<file path="config.mk">
export PLATFORM = asap7
export DESIGN_NAME = miriscv_alu_arbiter
export DESIGN_NICKNAME = d
export VERILOG_FILES = /design/src/rtl/miriscv_alu_pkg.sv /design/src/rtl/miriscv_arb2.sv /design/src/rtl/miriscv_alu_arbiter.sv
export SDC_FILE = /design/constraint.sdc
export NUM_CORES = 1
export LEC_CHECK = 0
export BUFFER_PORTS_ARGS = -buffer_cell BUFx2_ASAP7_75t_R
export CORE_ASPECT_RATIO = 0.75
export CORE_MARGIN = 1
export CORE_UTILIZATION = 54
export CORNER = TC
export CTS_CLUSTER_DIAMETER = 5
export DETAILED_ROUTE_END_ITERATION = 7
export GPL_TIMING_DRIVEN = 0
export HOLD_SLACK_MARGIN = 10.0
export PLACE_DENSITY = 0.95
export SLEW_MARGIN = 40
export SYNTH_ARGS = -nofsm -noshare
export SYNTH_HDL_FRONTEND = slang
export SYNTH_SLANG_ARGS = --single-unit
</file>
<file path="constraint.sdc">
# times in ps, capacitances in fF
create_clock -name clk_i -period 600 [get_ports clk_i]
set_input_delay 60 -clock clk_i [delete_from_list [all_inputs] [get_ports clk_i]]
set_output_delay 60 -clock clk_i [all_outputs]
set_load 5 [all_outputs]
</file>
<file path="src/rtl/miriscv_alu_pkg.sv">
// Shared definitions for the ALU arbiter: default widths, the operator codes
// the ALU implements, the legality/comparison helpers and the FSM state type.
package miriscv_alu_pkg;

  localparam int DATA_W_DEF = 32;
  localparam int OP_W_DEF   = 7;

  // Operator codes implemented by miriscv_alu (upper bit always 0)
  localparam logic [OP_W_DEF-1:0] ALU_ADD = 7'h18;
  localparam logic [OP_W_DEF-1:0] ALU_SUB = 7'h19;
  localparam logic [OP_W_DEF-1:0] ALU_XOR = 7'h2F;
  localparam logic [OP_W_DEF-1:0] ALU_OR  = 7'h2E;
  localparam logic [OP_W_DEF-1:0] ALU_AND = 7'h15;
  localparam logic [OP_W_DEF-1:0] ALU_SRA = 7'h24;
  localparam logic [OP_W_DEF-1:0] ALU_SRL = 7'h25;
  localparam logic [OP_W_DEF-1:0] ALU_SLL = 7'h27;
  localparam logic [OP_W_DEF-1:0] ALU_LTS = 7'h00;
  localparam logic [OP_W_DEF-1:0] ALU_LTU = 7'h01;
  localparam logic [OP_W_DEF-1:0] ALU_GES = 7'h0A;
  localparam logic [OP_W_DEF-1:0] ALU_GEU = 7'h0B;
  localparam logic [OP_W_DEF-1:0] ALU_EQ  = 7'h0C;
  localparam logic [OP_W_DEF-1:0] ALU_NE  = 7'h0D;

  typedef enum logic [1:0] {
    IDLE = 2'd0,
    EXEC = 2'd1,
    RESP = 2'd2
  } arb_state_e;

  // True for the comparison operators, whose flag is meaningful
  function automatic logic op_is_cmp(input logic [OP_W_DEF-1:0] op);
    logic r;
    case (op)
      ALU_LTS, ALU_LTU, ALU_GES, ALU_GEU, ALU_EQ, ALU_NE: r = 1'b1;
      default:                                           r = 1'b0;
    endcase
    return r;
  endfunction

  // True for every code the ALU implements
  function automatic logic op_is_legal(input logic [OP_W_DEF-1:0] op);
    logic r;
    case (op)
      ALU_ADD, ALU_SUB, ALU_XOR, ALU_OR, ALU_AND,
      ALU_SRA, ALU_SRL, ALU_SLL:                         r = 1'b1;
      default:                                           r = op_is_cmp(op);
    endcase
    return r;
  endfunction

endpackage

</file>
<file path="src/rtl/miriscv_arb2.sv">
// Two-way grant selection. A single valid requester always wins; a tie goes
// to requester 0, or, with MIRISCV_ALU_ARB_RR_EN defined, to the requester
// that was not granted last (pointer advances on every taken grant).
module miriscv_arb2 (
`ifdef MIRISCV_ALU_ARB_RR_EN
  input  logic       clk_i,
  input  logic       rst_n_i,
  input  logic       advance_i,
`endif
  input  logic [1:0] valid_i,
  output logic       any_o,
  output logic       sel_o
);

  assign any_o = |valid_i;

`ifdef MIRISCV_ALU_ARB_RR_EN
  // Starts at 1 so requester 0 wins the first tie after reset
  logic last_grant_q;

  // Remember who was granted whenever a grant is actually taken
  always_ff @(posedge clk_i) begin
    if (!rst_n_i) begin
      last_grant_q <= 1'b1;
    end else if (advance_i) begin
      last_grant_q <= sel_o;
    end
  end

  // Tie resolves away from the previous winner
  always_comb begin
    sel_o = valid_i[1];
    if (&valid_i) begin
      sel_o = ~last_grant_q;
    end
  end
`else
  // Fixed priority: requester 1 only when requester 0 is idle
  always_comb begin
    sel_o = valid_i[1] & ~valid_i[0];
  end
`endif

endmodule

</file>
<file path="src/rtl/miriscv_alu_arbiter.sv">
// Shares one combinational miriscv_alu between two requesters. A request is
// accepted in IDLE, its operands drive the ALU during EXEC, and the captured
// result is held in RESP until the owner accepts it. Unimplemented operator
// codes complete with a zero result and the error flag set.
// Optional: define MIRISCV_ALU_ARB_RR_EN for round-robin tie breaking.
module miriscv_alu_arbiter
  import miriscv_alu_pkg::*;
#(
  parameter int DATA_W = DATA_W_DEF,
  parameter int OP_W   = OP_W_DEF
) (
  input  logic              clk_i,
  input  logic              rst_n_i,
  input  logic              req0_valid_i,
  output logic              req0_ready_o,
  input  logic [OP_W-1:0]   req0_op_i,
  input  logic [DATA_W-1:0] req0_a_i,
  input  logic [DATA_W-1:0] req0_b_i,
  input  logic              req1_valid_i,
  output logic              req1_ready_o,
  input  logic [OP_W-1:0]   req1_op_i,
  input  logic [DATA_W-1:0] req1_a_i,
  input  logic [DATA_W-1:0] req1_b_i,
  output logic              rsp0_valid_o,
  input  logic              rsp0_ready_i,
  output logic [DATA_W-1:0] rsp0_result_o,
  output logic              rsp0_cmp_o,
  output logic              rsp0_err_o,
  output logic              rsp1_valid_o,
  input  logic              rsp1_ready_i,
  output logic [DATA_W-1:0] rsp1_result_o,
  output logic              rsp1_cmp_o,
  output logic              rsp1_err_o,
  output logic [OP_W-1:0]   alu_operator_o,
  output logic [DATA_W-1:0] alu_operand_a_o,
  output logic [DATA_W-1:0] alu_operand_b_o,
  input  logic [DATA_W-1:0] alu_result_i,
  input  logic              alu_comparison_result_i,
  output logic              busy_o
);

  arb_state_e        state_q, state_d;
  logic [OP_W-1:0]   op_q;
  logic [DATA_W-1:0] a_q, b_q;
  logic              owner_q;
  logic [DATA_W-1:0] result_q;
  logic              cmp_q;
  logic              err_q;

  logic sel;
  logic any_valid;
  logic accept;
  logic owner_rsp_ready;
  logic op_legal;

  miriscv_arb2 u_arb2 (
`ifdef MIRISCV_ALU_ARB_RR_EN
    .clk_i     (clk_i),
    .rst_n_i   (rst_n_i),
    .advance_i (accept),
`endif
    .valid_i   ({req1_valid_i, req0_valid_i}),
    .any_o     (any_valid),
    .sel_o     (sel)
  );

  assign owner_rsp_ready = owner_q ? rsp1_ready_i : rsp0_ready_i;
  assign op_legal        = op_is_legal(op_q);

  // Next state and request handshakes; only IDLE ever offers ready
  always_comb begin
    state_d      = state_q;
    req0_ready_o = 1'b0;
    req1_ready_o = 1'b0;
    accept       = 1'b0;
    case (state_q)
      IDLE: begin
        if (any_valid) begin
          req0_ready_o = ~sel;
          req1_ready_o = sel;
          accept       = 1'b1;
          state_d      = EXEC;
        end
      end
      EXEC: begin
        state_d = RESP;
      end
      RESP: begin
        if (owner_rsp_ready) begin
          state_d = IDLE;
        end
      end
      default: begin
        state_d = IDLE;
      end
    endcase
  end

  // State register
  always_ff @(posedge clk_i) begin
    if (!rst_n_i) begin
      state_q <= IDLE;
    end else begin
      state_q <= state_d;
    end
  end

  // Latch the granted request on acceptance; capture ALU outputs after EXEC
  always_ff @(posedge clk_i) begin
    if (!rst_n_i) begin
      op_q     <= '0;
      a_q      <= '0;
      b_q      <= '0;
      owner_q  <= 1'b0;
      result_q <= '0;
      cmp_q    <= 1'b0;
      err_q    <= 1'b0;
    end else begin
      if (accept) begin
        op_q    <= sel ? req1_op_i : req0_op_i;
        a_q     <= sel ? req1_a_i  : req0_a_i;
        b_q     <= sel ? req1_b_i  : req0_b_i;
        owner_q <= sel;
      end
      if (state_q == EXEC) begin
        // Flag is only meaningful for comparisons; illegal codes yield zeros
        result_q <= op_legal ? alu_result_i : '0;
        cmp_q    <= op_legal & op_is_cmp(op_q) & alu_comparison_result_i;
        err_q    <= ~op_legal;
      end
    end
  end

  // The ALU always sees the latched operands, so it only moves on acceptance
  assign alu_operator_o  = op_q;
  assign alu_operand_a_o = a_q;
  assign alu_operand_b_o = b_q;

  assign busy_o = (state_q != IDLE);

  // Responses are routed to the owner only
  assign rsp0_valid_o  = (state_q == RESP) & ~owner_q;
  assign rsp1_valid_o  = (state_q == RESP) &  owner_q;
  assign rsp0_result_o = owner_q ? '0 : result_q;
  assign rsp1_result_o = owner_q ? result_q : '0;
  assign rsp0_cmp_o    = ~owner_q & cmp_q;
  assign rsp1_cmp_o    =  owner_q & cmp_q;
  assign rsp0_err_o    = ~owner_q & err_q;
  assign rsp1_err_o    =  owner_q & err_q;

endmodule
</file>
* Word-level counts from Yosys, hierarchy flattened
Index checks and enable logic that the tools add are counted.
** Word-level totals
- Flip-flop bits (word level) :: 108
- Latch bits :: 0
- RAM bits :: 0
- Memory bits (read-only) :: 0
- Input bits :: 181
- Output and inout bits :: 144
- Logic and storage cells :: 65
- Memories :: 0
** Operators by class
- Add/sub/neg operators :: 0
- Multiply operators :: 0
- Div/mod/pow operators :: 0
- Order comparisons :: 0
- Equal/unequal tests :: 17
- Shifts and indexed selects :: 0
- Mux-type cells :: 20
- Bitwise gates (word level) :: 13
- Reductions and logical operators :: 7
** Operator list (count)
- two-way mux 32 bit :: 5
- == test 7 x 6 -> 1 bit (second input constant) :: 5
- == test 7 x 4 -> 1 bit (second input constant) :: 4
- == test 7 x 5 -> 1 bit (second input constant) :: 3
- two-way mux 1 bit :: 11
- bitwise AND 1 bit :: 9
- OR reduction 8 bit :: 1
- == test 7 x 1 -> 1 bit (second input constant) :: 1
- logical NOT 7 bit :: 1
- two-way mux 7 bit :: 1
- one-hot mux 2 bit (3 select lines) :: 1
- OR reduction 6 bit :: 1
- two-way mux 2 bit :: 2
- != test 2 bit (second input constant) :: 2
- NOT 1 bit :: 4
- == test 2 x 1 -> 1 bit (second input constant) :: 1
- == test 2 bit (second input constant) :: 1
- logical NOT 2 bit :: 1
- AND reduction 2 bit :: 1
- nonzero test 2 bit :: 1
- OR reduction 2 bit :: 1

* Depth between registers and ports, before layout
Gate-level depths: netlist of the first run.
- Depth in word-level cells :: 7
- Gate-level depth with buffers :: 7
- Mapped depth without buffers :: 4

* Hierarchy
A second synthesis of the first run with hierarchy kept.
** Unflattened totals
- Cell total of the unflattened synthesis :: 731
- Area total of the unflattened synthesis :: 84.520 um^2
** Modules (own cells, without submodules)
- miriscv_alu_arbiter :: instances 1, cells each 728, area an instance 84.141 um^2, seq. area each 31.493 um^2
- miriscv_arb2 :: instances 1, cells each 3, area an instance 0.379 um^2, seq. area each 0.000 um^2

* Worst setup path after synthesis of the first run
Ideal clock, no wire load.
- Path type :: register -> register
- Start point :: register op_q[4], in the netlist alu_operator_o[4]
- End point :: register result_q[10]
- Setup time :: 19.8 ps
- Data arrival time :: 235.2 ps
- Required time :: 580.2 ps
- Path slack :: 344.9 ps
- Stages on the path, launching flop included :: 7
- Buffers on the path :: 2
- Clock period less this slack :: 255.1 ps
- Cell sequence :: DFFHQNx1 -> INVx4 -> AND4x2 -> AND4x1 -> BUFx6f -> BUFx12f -> OA31x2
** On the way
- Cells in the longest elaborated chain, start to end :: 5
- Elaborated cells on any way between the ends :: 19
- Classes of those cells :: 13 x eq/ne; 3 x mux; 3 x reduce/logical
** RTL lines
- start: declaration :: line miriscv_alu_arbiter.sv:43 : logic [OP_W-1:0] op_q;
- start signal: assignment :: line miriscv_alu_arbiter.sv:120 : op_q <= sel ? req1_op_i : req0_op_i;
- == test 7 x 1 -> 1 bit (tied with other cells) :: line miriscv_alu_pkg.sv:33 : case (op)
- OR reduction 6 bit :: line miriscv_alu_pkg.sv:33
- two-way mux 1 bit :: line miriscv_alu_pkg.sv:33
- two-way mux 1 bit * :: line miriscv_alu_pkg.sv:43 : case (op)
- two-way mux 32 bit * :: line miriscv_alu_arbiter.sv:127 : result_q <= op_legal ? alu_result_i : '0;
- end signal: assignment :: line miriscv_alu_arbiter.sv:127
- end: declaration :: line miriscv_alu_arbiter.sv:46 : logic [DATA_W-1:0] result_q;
Mark *: on every way between the ends. The rest lies on a longest branch, timed or not.
A chain may end at the register's enable or synchronous reset.

* Worst setup path after layout of the first run
- Start point :: register owner_q
- End point :: output port rsp1_result_o[20]
** On the way
- Cells in the longest elaborated chain, start to end :: 1
** RTL lines
- start: declaration :: line miriscv_alu_arbiter.sv:45 : logic owner_q;
- start signal: assignment :: line miriscv_alu_arbiter.sv:123 : owner_q <= sel;
- two-way mux 32 bit :: line miriscv_alu_arbiter.sv:145 : assign rsp1_result_o = owner_q ? result_q : '0;
- end: declaration :: line miriscv_alu_arbiter.sv:31 : output logic [DATA_W-1:0] rsp1_result_o,
Every way passes these cells.

==> flow_summary.yaml, run 1 <==
cells_and_area:
  syn2layout_area_growth_pct: 29.7
  drive_above_1_share: 0.540
  layout.nets: 1299
  diodes: 0
  fin_util: 0.711
routing:
  dr.first_iter.drc_count: 189
  dr.pass1.iters: 4
  ant_nets: 0
  drc_errors: 0
  viasPerCell: 7.04
  routedWlPerCell_um: 2.14
  wirelength_um: 2580
  num_vias: 8496
timing:
  rsz0062_at_grt: "no"
  max_slew_margin: 0.745
  finClkSkew_ps: 7.61
  tns_ps: 0
  finalCritPeriodShare: 0.592
  final_hold_viol_count: 0
  setup_viol: 0
  fin_crit_ps: 355
  drv_slew: 0
  worstMarginPinSlew_ps: 81.7
  fin_hold_ws_ps: 24.5
  clock.fmax_mhz: 2810
floorplan:
  die_y_um: 13.5
  die_area_um2: 233
  start_util: 0.548
  top_level_ports: 325
  fp-row-count: 42
  fp.dieW_um: 17.3
  core_um2: 173
critical_path:
  crit_family: "buffers and inverters"
  cp-end-kind: "primary output"
  critPathMaxStageDelay_ps: 54
  cpMostUsedCell: "BUFx2"
  cp_slowest_cell: "DFFHQNx1"
  reg2reg_slack_ps: 319
  crit_chain: "BUFx2 -> BUFx2 -> BUFx2 -> NOR2x1 -> BUFx2"
  start_kind: "flip-flop"
  crit_type: "flip-flop to primary output"
  crit_required_ps: 540
  cp_num_buf_inv: 4
  crit_fanout: 10
  arrival_ps: 295
placed_design:
  gp_congestion: 0.567
  port_buffers: 323
  hpwl_um: 2080
clock_network:
  clockRootBuffer: "BUFx4"
  clkSlewWorstSetupHoldPaths_ps: 32
  postCtsSetupBuffers: 0
  postCtsResizedCells: 0
  cts-htree-levels: 3
  cts_tree: "done"
  clock_latency_ps: 70
  cts_max_path_buffers: 2
  numCtsBuffers: 9
  hold_buffers: 0
  cts.sinks: 108
synth:
  synthXorXnorAreaFrac: 0.00185
  syn_area_um2: 94.6
  synth-adder-area-share: 0
  synth_compound_area_frac: 0.312
  synth_async_sr_flop_share: 0
  yosys.area_share.simple: 0.216
  synth-seq-cells: 108
  ys_dominant_reg_cell: "DFFHQNx1"
  synth_comb_area_leader: "compound AO/OA/AOI/OAI gates"
  yosys.area.top_type: "DFFHQNx1"
  synth_area_leaders: "DFFHQNx1, OA211x2, AO21x1"
  synth_cell_types: 30
  postSynthCellCount: 784
  synth.top_cell.area_share: 0.333
  yosys_warnings: 1
  syn_nets: 965
  syn_area_per_cell_um2: 0.121
  yosysSeqAreaShare: 0.333
grt:
  grt_pass1_wl_um: 3890
  grt_pass1_vias: 7953
  globalRouteTotalUtil: 0.130
  grt_max_degree: 20
  grt_overflow: 0
status:
  run_status: "complete, no violations"
flow_run:
  maxCapViolCount: 0
worst_hold_path:
  hold_class: "primary input to flip-flop"
pwr:
  power_density_nw_per_um2: 5320
  leakagePower_uw: 0.112
  power.total_uw: 653
  ir_drop_uv: 2300
-- cell families after synthesis --
kind of cell,count (synthesis)
AND/OR/NAND/NOR,232
XOR/XNOR,1
buffers and inverters,193
flip-flops,108
AO/OA/AOI/OAI,250
-- synthesized netlist by cell type, types with 2 or more instances --
cell type  instances
OA211x2          104
BUFx3              8
BUFx4f             9
AND4x1             2
AND3x1            76
BUFx2             50
BUFx6f             6
AND3x2             2
AO21x1           105
DFFHQNx1         108
OA31x2            32
AND2x2            37
NOR2x1            37
INVx1            107
INVx2              5
BUFx12f            6
OR3x1              2
NAND2x1           74
OA21x2             3
-- worst min-delay path, cell delays in order --
cell,delay [ps]
BUFx2,15
AND4x1,13
OA21x2,22
-- through the flow --
stage / cell area [um2] / cells / worst slack [ps]
after floorplan: 94.6 / 784 / 345
after global placement: 121 / 1191 / 284
after detailed placement: 121 / 1191 / 283
after CTS: 123 / 1207 / 244
after global routing: 123 / 1207 / 232
final: 123 / 1207 / 245
-- flip-flops by register name, indices dropped and copies added (netlist names) --
| register | cells |
|---|---|
| result_q | 32 |
| alu_operand_a_o | 32 |
| alu_operand_b_o | 32 |
| cmp_q | 1 |
| state_q | 2 |
| alu_operator_o | 7 |
| owner_q | 1 |
| err_q | 1 |
-- power breakdown --
group          switching [uW]  total, uW  internal (uW)
sequential               20.1        269            249
combinational             137        258            121
clock                    78.6        126           47.6
-- cell type report --
type | instances | area, um2
well taps | 84 | 2.45
clock buffers | 11 | 1.33
plain buffers | 79 | 7.84
multi-input cells | 483 | 50.1
inverters | 114 | 5.13
repair buffers | 323 | 23.5
flip-flops and latches | 108 | 31.5
clock inverters | 5 | 0.802
fillers | 908 | 50.0
-- worst paths after layout --
path,start,endpoint,depth (start not counted)
worst max-delay path,owner_q,rsp1_result_o[20],5
worst min-delay path,alu_comparison_result_i,cmp_q,3
worst max register to register,state_q[0],result_q[13],6
worst min register to register,err_q,err_q,2
-- metal layers --
layer	wire [um]	track usage	vias to the layer above
M1	-	-	3312
M2	867	0.284	4225
M3	1080	0.233	754
M4	453	0.0727	203
M5	179	0.0540	2
M6	0	0	0
M7	0	0	-
-- layout by cell type (no fill, tap or decap) --
cell          Yosys  layout
BUFx12f           6       6
OA21x2            3       3
BUFx2            50     373
AO22x1            1       1
AND3x2            2       2
INVx2             5       5
INVx8             0       1
BUFx6f            6       6
INVx3             1       1
OR3x1             2       2
AO21x1          105     105
OA31x2           32      32
AND2x2           37      37
AO33x2            1       1
NAND2x2           1       1
BUFx3             8       8
AOI221x1          1       1
AND4x2            1       1
BUFx4             0       9
BUFx10            0       2
INVx4             1       1
INVx5             0       1
NAND2x1          74      74
OA211x2         104     104
INVx1           107     107
NOR2x1           37      37
DFFHQNx1        108     108
AOI22x1           1       1
XOR2x1            1       1
AND4x1            2       2
INVx6             0       2
CKINVDCx5p33      0       1
AO221x1           1       1
AND3x1           76      76
AO32x1            1       1
BUFx4f            9       9
Power figures use the tool's default switching activity.
==> run 2, diff against run 1 <==
--- a/config.mk
+++ b/config.mk
@@ -5,16 +5,17 @@
 export SDC_FILE = /design/constraint.sdc
 export NUM_CORES = 1
 export LEC_CHECK = 0
+export ABC_AREA = 1
 export BUFFER_PORTS_ARGS = -buffer_cell BUFx2_ASAP7_75t_R
 export CORE_ASPECT_RATIO = 0.75
 export CORE_MARGIN = 1
-export CORE_UTILIZATION = 54
+export CORE_UTILIZATION = 49
 export CORNER = TC
 export CTS_CLUSTER_DIAMETER = 5
 export DETAILED_ROUTE_END_ITERATION = 7
 export GPL_TIMING_DRIVEN = 0
 export HOLD_SLACK_MARGIN = 10.0
-export PLACE_DENSITY = 0.95
+export PLACE_DENSITY = 0.92
 export SLEW_MARGIN = 40
 export SYNTH_ARGS = -nofsm -noshare
 export SYNTH_HDL_FRONTEND = slang
==> constraint.sdc (replaced) <==
# times in ps, capacitances in fF
create_clock -name clk_i -period 350 [get_ports clk_i]
set_input_delay 35 -clock clk_i [delete_from_list [all_inputs] [get_ports clk_i]]
set_output_delay 35 -clock clk_i [all_outputs]
set_load 5 [all_outputs]
==> flow_summary.yaml, run 2 <==
timing:
  finalCritPeriodShare: 0.949
  setup_viol: 0
  rsz0062_at_grt: "no"
  fin_crit_ps: 332
  finClkSkew_ps: 5.58
  drv_slew: 0
  clock.fmax_mhz: 3010
  worstMarginPinSlew_ps: 68.8
  fin_ws_ps: 17.8
  max_slew_margin: 0.785
  tns_ps: 0
  final_hold_viol_count: 0
floorplan:
  core_um2: 183
  die_area_um2: 248
  top_level_ports: 325
  start_util: 0.504
  fp.dieW_um: 17.8
  fp-row-count: 43
  die_y_um: 13.9
clock_network:
  clkSlewWorstSetupHoldPaths_ps: 35
  numCtsBuffers: 9
  clockRootBuffer: "BUFx4"
  cts_tree: "done"
  cts.sinks: 108
  postCtsSetupBuffers: 0
  postCtsResizedCells: 0
  cts_max_path_buffers: 2
  cts-htree-levels: 3
  clock_latency_ps: 69
  hold_buffers: 247
synth:
  synthXorXnorAreaFrac: 0
  yosysSeqAreaShare: 0.341
  synth-seq-cells: 108
  syn_area_per_cell_um2: 0.114
  synth_comb_area_leader: "compound AO/OA/AOI/OAI gates"
  yosys.area.top_type: "DFFHQNx1"
  ys_dominant_reg_cell: "DFFHQNx1"
  synth.top_cell.area_share: 0.341
  synth_cell_types: 23
  yosys.cell_count.top_type: "INVx1"
  syn_area_um2: 92.3
  postSynthCellCount: 807
  yosys.area_share.simple: 0.245
  synth_compound_area_frac: 0.288
  yosys-top-cells-count: "INVx1, NAND2x1, DFFHQNx1"
  yosys_warnings: 1
  synth_area_leaders: "DFFHQNx1, NAND2x1, AOI21x1"
  syn_nets: 988
  synth_async_sr_flop_share: 0
  synth-adder-area-share: 0
cells_and_area:
  diodes: 0
  layout_common_cells: "BUFx2, INVx1, NAND2x1, DFFHQNx1, NOR2x1"
  stdcell_count: 1482
  fillCellCount: 771
  layout.nets: 1572
  fin_util: 0.760
  drive_above_1_share: 0.572
  final_common_cell: "BUFx2"
  syn2layout_area_growth_pct: 50.7
critical_path:
  crit_required_ps: 315
  cp-end-kind: "primary output"
  arrival_ps: 297
  crit_type: "flip-flop to primary output"
  crit_fanout: 10
  r2r_cells: 7
  cpMostUsedCell: "BUFx2"
  start_kind: "flip-flop"
  critPathMaxStageDelay_ps: 53
  crit_chain: "BUFx2 -> INVx2 -> BUFx2 -> NOR2x1 -> BUFx2"
  cp_slowest_cell: "DFFHQNx1"
grt:
  grt_max_degree: 19
  globalRouteTotalUtil: 0.143
  grt_pass1_vias: 9396
  grt_overflow: 0
  grt_pass1_wl_um: 4570
placed_design:
  dp.cells: 1217
  gp_congestion: 0.561
  place_ws_ps: 96.5
  port_buffers: 324
  hpwl_um: 1990
flow_run:
  maxCapViolCount: 0
worst_hold_path:
  hold_path_depth: 5
  hold_class: "primary input to flip-flop"
routing:
  routedWlPerCell_um: 2.03
  wirelength_um: 3010
  num_vias: 9473
  dr.pass1.iters: 4
  viasPerCell: 6.39
  ant_nets: 0
  drc_errors: 0
  dr.first_iter.drc_count: 160
pwr:
  power.switching_uw: 442
  ir_drop_uv: 4410
  seqPwrFrac: 0.380
  leakagePower_uw: 0.125
  p_clk_frac: 0.203
  cellInternalPower_uw: 780
  p_comb_frac: 0.417
  power.total_uw: 1220
  p_sw_frac: 0.362
  power_density_nw_per_um2: 8790
status:
  run_status: "complete, no violations"
==> run 2: cell families (layout without fill, tap and decap cells) <==
family | count (synthesis) | after routing
AOI/OAI and AO/OA | 255 | 255
and+or+nand+nor | 234 | 234
DFF | 108 | 108
buffers and inverters | 210 | 799
==> run 2: path summary, 6_finish.rpt <==
check	slack, ps	startpoint	end
max reg2reg	75	state_q[0]	alu_operand_a_o[6]
max	18	owner_q	rsp0_result_o[22]
min reg2reg	76	cmp_q	cmp_q
min	14	req0_a_i[13]	alu_operand_a_o[13]
==> run 2: worst max-delay path, delay by kind of cell, from the launching register on <==
family        cells  cell delay (ps)
simple gates      1               19
flops             1               53
buf+inv           4              153
==> run 2: layout make-up <==
cell class | instances | area [um2] | area share
plain buffers | 59 | 4.83 | 0.0347
inverters | 151 | 6.81 | 0.0490
repair buffers | 573 | 41.8 | 0.300
multi-input cells | 489 | 49.1 | 0.353
well taps | 86 | 2.51 | 0.0180
clock inverters | 4 | 0.627 | 0.00451
flip-flops and latches | 108 | 31.5 | 0.226
clock buffers | 12 | 1.87 | 0.0134
==> run 2: stage by stage <==
step | hold slack, ps | instance area [um2]
after floorplan | 43.6 | 92.3
after global placement | 62.6 | 118
after detailed placement | 63.0 | 118
after CTS | 10.1 | 139
after global routing | 12.0 | 139
final | 13.6 | 139
==> run 2: power groups by stage <==
stage / sequential [uW] / combinational, uW / clock, uW
floorplan: 474 / 324 / 0
global placement: 478 / 433 / 0
detailed placement: 479 / 437 / 0
CTS: 463 / 500 / 248
global route: 467 / 528 / 256
finish: 465 / 510 / 248
==> run 2: layer usage <==
| layer | wire length [um] | up-vias | global-route usage |
|---|---|---|---|
| M1 | - | 3677 | - |
| M2 | 932 | 4767 | 0.270 |
| M3 | 1430 | 804 | 0.297 |
| M4 | 458 | 225 | 0.0795 |
| M5 | 194 | 0 | 0.0558 |
| M6 | 0 | 0 | 0 |
| M7 | 0 | - | 0 |
